[config.mk]
export PLATFORM = asap7
export DESIGN_NAME = mmio_bridge
export DESIGN_NICKNAME = d
export VERILOG_FILES = /design/src/rtl/mmio_bridge.sv
export SDC_FILE = /design/constraint.sdc
export NUM_CORES = 1
export LEC_CHECK = 0
export BUFFER_PORTS_ARGS = -buffer_cell BUFx2_ASAP7_75t_R
export CAP_MARGIN = 20
export CORE_UTILIZATION = 23
export CORNER = BC
export DETAILED_ROUTE_END_ITERATION = 8
export GPL_TIMING_DRIVEN = 0
export PLACE_DENSITY_LB_ADDON = 0.12
export SYNTH_ARGS = -nofsm -noshare
export SYNTH_HDL_FRONTEND = slang
export SYNTH_SLANG_ARGS = --single-unit
[constraint.sdc]
# times in ps, capacitances in fF
create_clock -name clk_in -period 440 [get_ports clk_in]
set_input_delay 132 -clock clk_in [delete_from_list [all_inputs] [get_ports clk_in]]
set_output_delay 132 -clock clk_in [all_outputs]
set_load 5 [all_outputs]
[src/rtl/mmio_bridge.sv]
// Byte-bus bridge between the CPU core, block RAM and the I/O page.
// Owns the UART TX FIFO, the RX pop path, the cycle counter and the stop flag.
module mmio_bridge #(
    parameter int TX_DEPTH    = 16,
    parameter int FULL_MARGIN = 2
) (
    input  logic        clk_in,
    input  logic        rst_in,
    input  logic        rdy_in,
    input  logic [31:0] cpu_a,
    input  logic        cpu_wr,
    input  logic [7:0]  cpu_dout,
    output logic [7:0]  cpu_din,
    output logic        io_buffer_full,
    output logic [16:0] ram_a,
    output logic        ram_we,
    output logic [7:0]  ram_wdata,
    input  logic [7:0]  ram_rdata,
    output logic [7:0]  tx_data,
    output logic        tx_valid,
    input  logic        tx_ready,
    input  logic [7:0]  rx_data,
    input  logic        rx_valid,
    output logic        rx_pop,
    output logic        program_stop,
    output logic        tx_overflow
);
    localparam int PW = $clog2(TX_DEPTH);
    localparam int CW = PW + 1;

    localparam logic [17:0] A_UART  = 18'h30000;
    localparam logic [17:0] A_STOP  = 18'h30004;
    localparam logic [17:0] A_SNAP1 = 18'h30005;
    localparam logic [17:0] A_SNAP2 = 18'h30006;
    localparam logic [17:0] A_SNAP3 = 18'h30007;

    logic [7:0]    fifo_mem [TX_DEPTH];

    logic [PW-1:0] wrptr_q, wrptr_d;
    logic [PW-1:0] rdptr_q, rdptr_d;
    logic [CW-1:0] count_q, count_d;
    logic          full_q, full_d;
    logic          stop_q, stop_d;
    logic          ovf_q, ovf_d;
    logic [31:0]   counter_q, counter_d;
    logic [31:0]   snap_q, snap_d;
    logic [7:0]    io_q, io_d;
    logic          sel_ram_q, sel_ram_d;
    logic          acc_q, acc_d;
    logic [7:0]    hold_q, hold_d;

    logic [17:0]   addr;
    logic          io, wr_io, rd_io;
    logic          push_req, push, pop, fifo_full;
    logic [7:0]    push_data;
    logic [CW-1:0] free_d;

    logic unused_addr_hi;
    assign unused_addr_hi = ^cpu_a[31:18];

    always_comb begin
        addr      = cpu_a[17:0];
        io        = (cpu_a[17:16] == 2'b11);
        wr_io     = rdy_in & cpu_wr & io;
        rd_io     = rdy_in & ~cpu_wr & io;

        ram_a     = cpu_a[16:0];
        ram_wdata = cpu_dout;
        ram_we    = rdy_in & cpu_wr & ~io;

        push_req  = wr_io & (((addr == A_UART) && (cpu_dout != 8'h00)) || (addr == A_STOP));
        push_data = (addr == A_STOP) ? 8'h00 : cpu_dout;
        fifo_full = (count_q == CW'(TX_DEPTH));
        push      = push_req & ~fifo_full;
        tx_valid  = (count_q != '0);
        tx_data   = fifo_mem[rdptr_q];
        pop       = tx_valid & tx_ready;

        wrptr_d   = push ? wrptr_q + PW'(1) : wrptr_q;
        rdptr_d   = pop ? rdptr_q + PW'(1) : rdptr_q;
        count_d   = count_q;
        if (push && !pop) begin
            count_d = count_q + CW'(1);
        end else if (pop && !push) begin
            count_d = count_q - CW'(1);
        end
        free_d    = CW'(TX_DEPTH) - count_d;
        full_d    = (free_d <= CW'(FULL_MARGIN));

        ovf_d     = ovf_q | (push_req & fifo_full);
        stop_d    = stop_q | (wr_io & (addr == A_STOP));
        counter_d = rdy_in ? counter_q + 32'd1 : counter_q;

        // I/O read mux; the byte-0 counter read also freezes the snapshot
        rx_pop    = rd_io & (addr == A_UART) & rx_valid;
        snap_d    = snap_q;
        io_d      = 8'h00;
        if (rd_io) begin
            case (addr)
                A_UART:  io_d = rx_valid ? rx_data : 8'h00;
                A_STOP: begin
                    io_d   = counter_q[7:0];
                    snap_d = counter_q;
                end
                A_SNAP1: io_d = snap_q[15:8];
                A_SNAP2: io_d = snap_q[23:16];
                A_SNAP3: io_d = snap_q[31:24];
                default: io_d = 8'h00;
            endcase
        end

        sel_ram_d = rdy_in ? ~io : sel_ram_q;
        io_d      = rdy_in ? io_d : io_q;
        acc_d     = rdy_in;

        // Live mux only after an accepted access; otherwise replay the last byte
        cpu_din   = acc_q ? (sel_ram_q ? ram_rdata : io_q) : hold_q;
        hold_d    = cpu_din;

        io_buffer_full = full_q;
        program_stop   = stop_q;
        tx_overflow    = ovf_q;
    end

    always_ff @(posedge clk_in or posedge rst_in) begin
        if (rst_in) begin
            wrptr_q   <= '0;
            rdptr_q   <= '0;
            count_q   <= '0;
            full_q    <= 1'b0;
            stop_q    <= 1'b0;
            ovf_q     <= 1'b0;
            counter_q <= '0;
            snap_q    <= '0;
            io_q      <= '0;
            sel_ram_q <= 1'b0;
            acc_q     <= 1'b0;
            hold_q    <= '0;
        end else begin
            wrptr_q   <= wrptr_d;
            rdptr_q   <= rdptr_d;
            count_q   <= count_d;
            full_q    <= full_d;
            stop_q    <= stop_d;
            ovf_q     <= ovf_d;
            counter_q <= counter_d;
            snap_q    <= snap_d;
            io_q      <= io_d;
            sel_ram_q <= sel_ram_d;
            acc_q     <= acc_d;
            hold_q    <= hold_d;
        end
    end

    always_ff @(posedge clk_in) begin
        if (push) begin
            fifo_mem[wrptr_q] <= push_data;
        end
    end

endmodule

==> flow_summary.ini, run 1 <==
[logic_synthesis]
yosysTopAreaCell = DFFHQNx1
yosys.area_share.simple = 0.2142
synthAdderAreaFrac = 0
yosysWarnings = 1
synth.distinct_cells = 34
ys_async_sr_fraction = 0.4128
ys_seq_elements = 218
synth_area_um2 = 157.9
synth_area_per_cell_um2 = 0.1380
syn-instance-count = 1144
netlist_top_cells_area = DFFHQNx1 24%, DFFASRHQNx1 22%, NAND2x1 11%, OA21x2 9.1%, OA211x2 5.0%
yosysSeqAreaShare = 0.4525
synth_top_area_share = 0.2364
synth_ff_type = DFFHQNx1
synth_compound_area_frac = 0.2223
synth_xor_area_frac = 0.03759
synth_comb_area_leader = compound AO/OA/AOI/OAI gates

[critical_path]
cp_top_family = buffers and inverters
worstPathArrival_ps = 293
endpoint_kind = primary output
r2r_start = counter_q[2]
crit_fanout = 10
worstPathRequired_ps = 308
reg2reg_depth = 7
timing.rr.end = counter_q[31]
crit_top_cell = BUFx2
crit_path_max_incr_delay_ps = 38
critPathBufInv = 4
crit_type = reg2out
path_cells = BUFx2 -> BUFx2 -> BUFx2 -> OA211x2 -> OR3x1 -> AND3x1 -> AO21x1 -> BUFx2
startpoint_type = flop
crit_slowest_cell = DFFASRHQNx1
rrSetupSlack_ps = 113

[placement]
io_buffers = 94
place_congestion = 0.5400
place_ws_ps = 18.14
hpwl_um = 3052

[sta]
holdWs_ps = 37.59
period_needed_ps = 425.3
fin_ws_ps = 14.70
fin_skew_ps = 5.139
finalCritPeriodShare = 0.9666
grt_setup_unrepaired = no
fmax_mhz = 2351
hold_violations = 0
finalSetupTns_ps = 0
worst_pin_slew_ps = 132.7
setup_viol = 0
finalMaxSlewViolations = 0
slew_headroom = 0.5854

[routing]
drc = 0
m2_length_um = 1807
wl_m4_um = 195
ant_nets = 0
wire_per_inst_um = 2.574
avgViaCountPerCell = 6.746
firstDrtPassIters = 4
dr_wl_m3_um = 2019
drtIter0Drc = 197
drt-total-wl_um = 4103
num_vias = 10750

[grt]
grt_overflow = 0
grt_max_degree = 35
grt_use_total = 0.06118
grt_pass1_vias = 9822
grt_pass1_wl_um = 6038

[cells_and_area]
nNetsFinal = 1408
drive_gt1_frac = 0.4132
layout_commonest_cell = NAND2x1
n_fill_cell = 3120
area_growth_pct = 14.97
final_cell_mix = 201 x NAND2x1, 198 x BUFx2, 140 x OA21x2, 128 x DFFHQNx1, 91 x INVx1
multi_input_area_um2 = 74.84
diodes = 0
seq_area_um2 = 71.44

[clocking]
cts_buffer_depth = 3
holdBufCountCts = 0
clkTransAtPathRegs_ps = 13
cts_tree = done
cts_resized = 0
cts-buffers-inserted = 15
cts_htree_levels = 1
clockRootBuffer = BUFx8
insertion_delay_ps = 63
cts_setup_buffers = 0
cts.sinks = 218

[run]
maxCapViolCount = 0

[worst_hold_path]
hold_depth = 1
hold_end = hold_q[0]
hp-start = hold_q[0]
hp-class = reg2reg

[floorplan]
io_pins = 109
start_util = 0.2330
die_width_um = 28.20
core_um2 = 677.4
die_area_um2 = 795.2
core.rowCount = 96
die_h_um = 28.20

[power]
p_int_uw = 1456
switching_share = 0.3488
p_leak_uw = 0.1126
power.density_mw_per_mm2 = 12320
pwr-share-seq = 0.360
p_switching_uw = 780.0
vdd_ir_drop_max_uv = 5734
p_total_uw = 2236
pwr-share-comb = 0.376
clock_power_share = 0.264

[status]
status = complete, no violations
-- state kept, by name, summed over array words and instances (netlist names) --
name,count
acc_q,1
count_q,5
counter_q,32
fifo_mem,128
hold_q,8
io_buffer_full,1
io_q,8
program_stop,1
rdptr_q,4
sel_ram_q,1
snap_q,24
tx_overflow,1
wrptr_q,4
-- power groups by stage --
stage               clock network [µW]  registers [µW]  logic [µW]
floorplan                            0             819         671
global placement                     0             830         846
detailed placement                   0             826         849
CTS                                604             806         851
global route                       624             808         880
finish                             589             805         842
-- worst max-delay path by stage --
stage               slack [ps]              end  depth (start not counted)        from
floorplan                   47           rx_pop                          5   cpu_a[14]
global placement            17  fifo_mem[14][5]                         10    cpu_a[7]
global route                 2       tx_data[5]                          8  rdptr_q[0]
CTS                          6       tx_data[5]                          8  rdptr_q[0]
finish                      15       tx_data[0]                          8  rdptr_q[0]
detailed placement          18  fifo_mem[14][5]                         10    cpu_a[7]
-- cells by family after synthesis --
| group | count (synthesis) |
|---|---|
| buf+inv | 195 |
| other cells | 1 |
| simple gates | 375 |
| flops | 218 |
| compound gates | 318 |
| xor+xnor | 37 |
-- synthesized netlist by cell type, drive strengths merged (15+ instances only) --
cell / instances
AO21: 32
NAND2: 201
OR2: 25
AOI21: 32
OAI21: 26
OA21: 140
OA211: 67
AND2: 39
OR3: 47
XOR2: 22
XNOR2: 15
DFFHQN: 128
DFFASRHQN: 90
BUF: 103
OR4: 28
INV: 92
-- worst register-to-register path, stage delays in order (launching register included) --
cell         delay, ps
DFFASRHQNx1         56
OR4x1               31
OR4x2               38
OR3x2               36
OR5x1               47
OR4x2               44
OR5x1               37
XOR2x2              26
-- final cells by class --
class | instances | area share
multi-input combinational | 730 | 0.4123
sequential | 218 | 0.3936
buffer | 103 | 0.04153
timing repair buffer | 96 | 0.04129
tap | 241 | 0.03872
clock buffer | 22 | 0.02779
inverter | 92 | 0.02225
tie | 90 | 0.02169
clock inverter | 2 | 0.0008033
-- metrics by stage --
stage	cells	util	instance area, µm²
global placement	1568	0.2593	175.6
detailed placement	1570	0.2602	176.3
floorplan	1233	-	161.8
CTS	1594	0.2679	181.5
global route	1594	0.2679	181.5
finish	1594	0.2679	181.5
-- routing by layer --
layer | global-route usage | part of all wire | vias to the layer above
M7 | 0 | 0 | -
M6 | 0 | 0 | 0
M5 | 0.008586 | 0.020 | 0
M4 | 0.01355 | 0.048 | 66
M3 | 0.1265 | 0.49 | 361
M2 | 0.1478 | 0.44 | 6200
M1 | - | - | 4126
(Power assumes the default switching activity.)
==> inputs of run 2 (changes only) <==
- BUFFER_PORTS_ARGS: -buffer_cell BUFx2_ASAP7_75t_R -> -buffer_cell BUFx4_ASAP7_75t_R
- HOLD_SLACK_MARGIN: default -> 3.0
- clock period: 440 -> 510 ps (I/O delays scaled with it)
==> flow_summary.ini, run 2 (same netlist as run 1, synthesis figures left out) <==
[critical_path]
crit_fanout = 9
startpoint_type = input pin
path_cells = BUFx4 -> OR4x1 -> OR4x1 -> OR5x1 -> BUFx2 -> NOR2x1 -> BUFx4
reg2reg_depth = 7
endpoint_kind = primary output
rrSetupSlack_ps = 181
crit_type = in2out
crit_path_max_incr_delay_ps = 33
worstPathRequired_ps = 357
startpoint = cpu_a[14]
timing.rr.end = counter_q[31]
r2r_start = counter_q[2]
crit_slowest_cell = OR5x1
worstPathArrival_ps = 317

[power]
vdd_ir_drop_max_uv = 5401
p_leak_uw = 0.1159
power.density_mw_per_mm2 = 10640

[run]
maxCapViolCount = 0

[worst_hold_path]
hold_end = hold_q[0]
hold_depth = 1
hp-start = hold_q[0]
hp-class = reg2reg

[clocking]
cts_buffer_depth = 3
cts_resized = 0
cts_tree = done
clockRootBuffer = BUFx8
cts_setup_buffers = 0
insertion_delay_ps = 64
cts-buffers-inserted = 15
clkTransAtPathRegs_ps = 12
holdBufCountCts = 0
cts.sinks = 218
cts_htree_levels = 1

[cells_and_area]
top_register = fifo_mem
drive_gt1_frac = 0.4121
final_core_util = 0.2720
reg.largest.list = fifo_mem (128), counter_q (32), snap_q (24)
final_cell_mix = 201 x NAND2x1, 140 x OA21x2, 128 x DFFHQNx1, 103 x BUFx2, 94 x BUFx4
largest_reg_flops = 128
nNetsFinal = 1408
area_growth_pct = 16.73
layout_commonest_cell = NAND2x1
diodes = 0

[grt]
grt_overflow = 0
grt_use_total = 0.06164
grt_max_degree = 38
grt_pass1_vias = 9888
grt_pass1_wl_um = 6071

[sta]
worst_pin_slew_ps = 102.6
finalCritPeriodShare = 0.9222
slew_headroom = 0.6794
fmax_mhz = 2126
finalMaxSlewViolations = 0
fin_skew_ps = 6.174
hold_violations = 0
finalSetupTns_ps = 0
setup_viol = 0
period_needed_ps = 470.3
grt_setup_unrepaired = no

[routing]
drc = 0
dr_wl_m3_um = 2027
wl_m4_um = 202
firstDrtPassIters = 4
wire_per_inst_um = 2.573
top_layer = M5
m2_length_um = 1805
drt-total-wl_um = 4104
num_vias = 10600
drtIter0Drc = 131
avgViaCountPerCell = 6.646
ant_nets = 0

[placement]
place_congestion = 0.5468
io_buffers = 94
hpwl_um = 3059

[floorplan]
io_pins = 109
die_h_um = 28.20
start_util = 0.2330
die_width_um = 28.20
core.rowCount = 96
die_area_um2 = 795.2
core_um2 = 677.4

[status]
status = complete, no violations
## run 2: how the worst max path moves through the flow
| stage | slack [ps] | to |
|---|---|---|
| after floorplan | 75 | rx_pop |
| after global placement | 40 | rx_pop |
| after detailed placement | 40 | rx_pop |
| after CTS | 39 | rx_pop |
| after global routing | 35 | rx_pop |
| final | 40 | rx_pop |
## run 2: per-stage QoR
stage          hold WS, ps  cells  worst slack, ps  cell area (µm²)  power (µW)
6_report             37.72   1595            39.69            184.3        1960
2_1_floorplan        35.86   1233            74.55            161.8        1286
3_3_place_gp         37.14   1568            39.53            178.4        1476
3_5_place_dp         37.48   1570            39.84            179.0        1474
4_1_cts              37.66   1595            39.35            184.3        1981
5_1_grt              38.34   1595            35.27            184.3        2026
## run 2: area by class of cell
class	instances	area (µm²)
multi-input combinational	730	74.84
clock buffer	17	4.680
inverter	92	4.039
tap	241	7.028
tie	90	3.937
buffer	103	7.523
timing repair buffer	96	10.24
clock inverter	8	0.5686
sequential	218	71.44
fill	3110	493.2
## run 2: critical path: cells and delay by family
kind / cells / cell delay [ps]
buf+inv: 3 / 61
simple gates: 4 / 101
## run 2: power by group
part | internal (µW) | total [µW] | switching (µW)
clock network | 264 | 514 | 250
logic | 363 | 753 | 390
registers | 649 | 694 | 44.6
## run 2: per-layer routing
layer / vias up / GRT usage
M5: 0 / 0.008837
M1: 4127 / -
M3: 280 / 0.1284
M4: 64 / 0.01496
M7: - / 0
M2: 6130 / 0.1463
M6: 0 / 0
==> inputs of run 3 (changes only) <==
- CTS_BUF_LIST: default -> BUFx2_ASAP7_75t_R BUFx4_ASAP7_75t_R BUFx8_ASAP7_75t_R
- PLACE_DENSITY_LB_ADDON: 0.12 -> 0.2
==> flow_summary.ini, run 3 (same netlist as run 1, synthesis figures left out) <==
[sta]
fin_ws_ps = 40.69
fin_skew_ps = 3.065
hold_violations = 0
finalSetupTns_ps = 0
period_needed_ps = 469.3
setup_viol = 0
fmax_mhz = 2131
worst_pin_slew_ps = 74.09
finalMaxSlewViolations = 0
grt_setup_unrepaired = no
finalCritPeriodShare = 0.9202
slew_headroom = 0.7685

[critical_path]
worstPathArrival_ps = 316
path_cells = BUFx4 -> OR4x1 -> OR4x1 -> OR5x1 -> BUFx2 -> NOR2x1 -> BUFx4
crit_path_max_incr_delay_ps = 33
worstPathRequired_ps = 357
r2r_start = counter_q[2]
crit_end = rx_pop
timing.rr.end = counter_q[31]
crit_fanout = 9
startpoint_type = input pin
reg2reg_depth = 7
critPathBufInv = 3
cp_top_family = simple AND/OR/NAND/NOR gates
startpoint = cpu_a[14]
rrSetupSlack_ps = 186
crit_type = in2out
endpoint_kind = primary output
path_depth = 7
crit_slowest_cell = OR5x1

[run]
maxCapViolCount = 0

[placement]
hpwl_um = 3033
place_congestion = 0.5586
io_buffers = 94
place_ws_ps = 41.55
place_inst = 1570

[routing]
dr_wl_m3_um = 2020
firstDrtPassIters = 4
wl_m4_um = 216
m2_length_um = 1761
drtIter0Drc = 238
wire_per_inst_um = 2.532
avgViaCountPerCell = 6.745
num_vias = 10910
drc = 0
ant_nets = 0
drt-total-wl_um = 4095

[power]
vdd_ir_drop_max_uv = 5385
p_leak_uw = 0.1163
p_total_uw = 1991
power.density_mw_per_mm2 = 10730

[grt]
grt_max_degree = 41
grt_pass1_wl_um = 6084
grt_pass1_vias = 10030
grt_overflow = 0
grt_use_total = 0.06133

[clocking]
cts_htree_levels = 1
insertion_delay_ps = 64
cts-buffers-inserted = 27
holdBufCountCts = 0
clkTransAtPathRegs_ps = 11
cts_resized = 0
cts_setup_buffers = 0
cts_tree = done
clockRootBuffer = BUFx8
cts_buffer_depth = 3
cts.sinks = 218

[cells_and_area]
fin_cells = 1617
diodes = 0
layout_commonest_cell = NAND2x1
drive_gt1_frac = 0.4230
top_register = fifo_mem
largest_reg_flops = 128
final_core_util = 0.2740
final_cell_mix = 201 x NAND2x1, 140 x OA21x2, 128 x DFFHQNx1, 113 x BUFx2, 94 x BUFx4
reg.largest.list = fifo_mem (128), counter_q (32), snap_q (24)
nNetsFinal = 1420
area_growth_pct = 17.57

[floorplan]
start_util = 0.2330
die_area_um2 = 795.2
core_um2 = 677.4
die_width_um = 28.20
io_pins = 109
die_h_um = 28.20
core.rowCount = 96

[worst_hold_path]
hp-class = reg2reg

[status]
status = complete, no violations
==> run 3: cell types whose count changed in the layout (fill, tap and decap cells not counted) <==
cell     delta
BUFx12      -1
BUFx8      +28
BUFx16f    -12
INVx2       +3
INVx3       -3
BUFx2      +10
INVx1       -2
INVx5       -1
==> run 3: worst min-delay path by stage <==
stage	start	slack, ps	cells after the start	to
2_1_floorplan	tx_overflow	36	1	tx_overflow
3_3_place_gp	hold_q[3]	37	1	hold_q[3]
3_5_place_dp	hold_q[5]	37	1	hold_q[5]
4_1_cts	hold_q[1]	38	1	hold_q[1]
5_1_grt	tx_overflow	39	1	tx_overflow
6_report	hold_q[1]	37	1	hold_q[1]
==> run 3: stage by stage <==
stage / hold slack (ps) / instance area (µm²)
after CTS: 37.70 / 185.6
final: 37.41 / 185.6
after global placement: 37.04 / 178.4
after global routing: 38.67 / 185.6
after floorplan: 35.86 / 161.8
after detailed placement: 37.34 / 179.0
==> run 3: power breakdown <==
group	switching [µW]	total (µW)	leakage (µW)	internal (µW)
sequential	46.0	696	0.0266	650
clock	244	548	0.00541	304
combinational	384	747	0.0843	363
total	674	1990	0.116	1320
==> run 3: layout make-up <==
| class | instances | area [µm²] |
|---|---|---|
| flip-flops and latches | 218 | 71.44 |
| well taps | 241 | 7.028 |
| repair buffers | 96 | 10.24 |
| clock inverters | 5 | 0.3353 |
| plain buffers | 103 | 7.523 |
| tie cells | 90 | 3.937 |
| fillers | 3089 | 491.8 |
| clock buffers | 42 | 6.226 |
| multi-input cells | 730 | 74.84 |
| inverters | 92 | 4.039 |
==> run 3: per-layer routing <==
metal	share of wire	vias up	global-route usage
M1	-	4161	-
M2	0.43	6326	0.1457
M3	0.49	339	0.1276
M4	0.053	80	0.01501
M5	0.024	0	0.008837
M6	0	0	0
M7	0	-	0
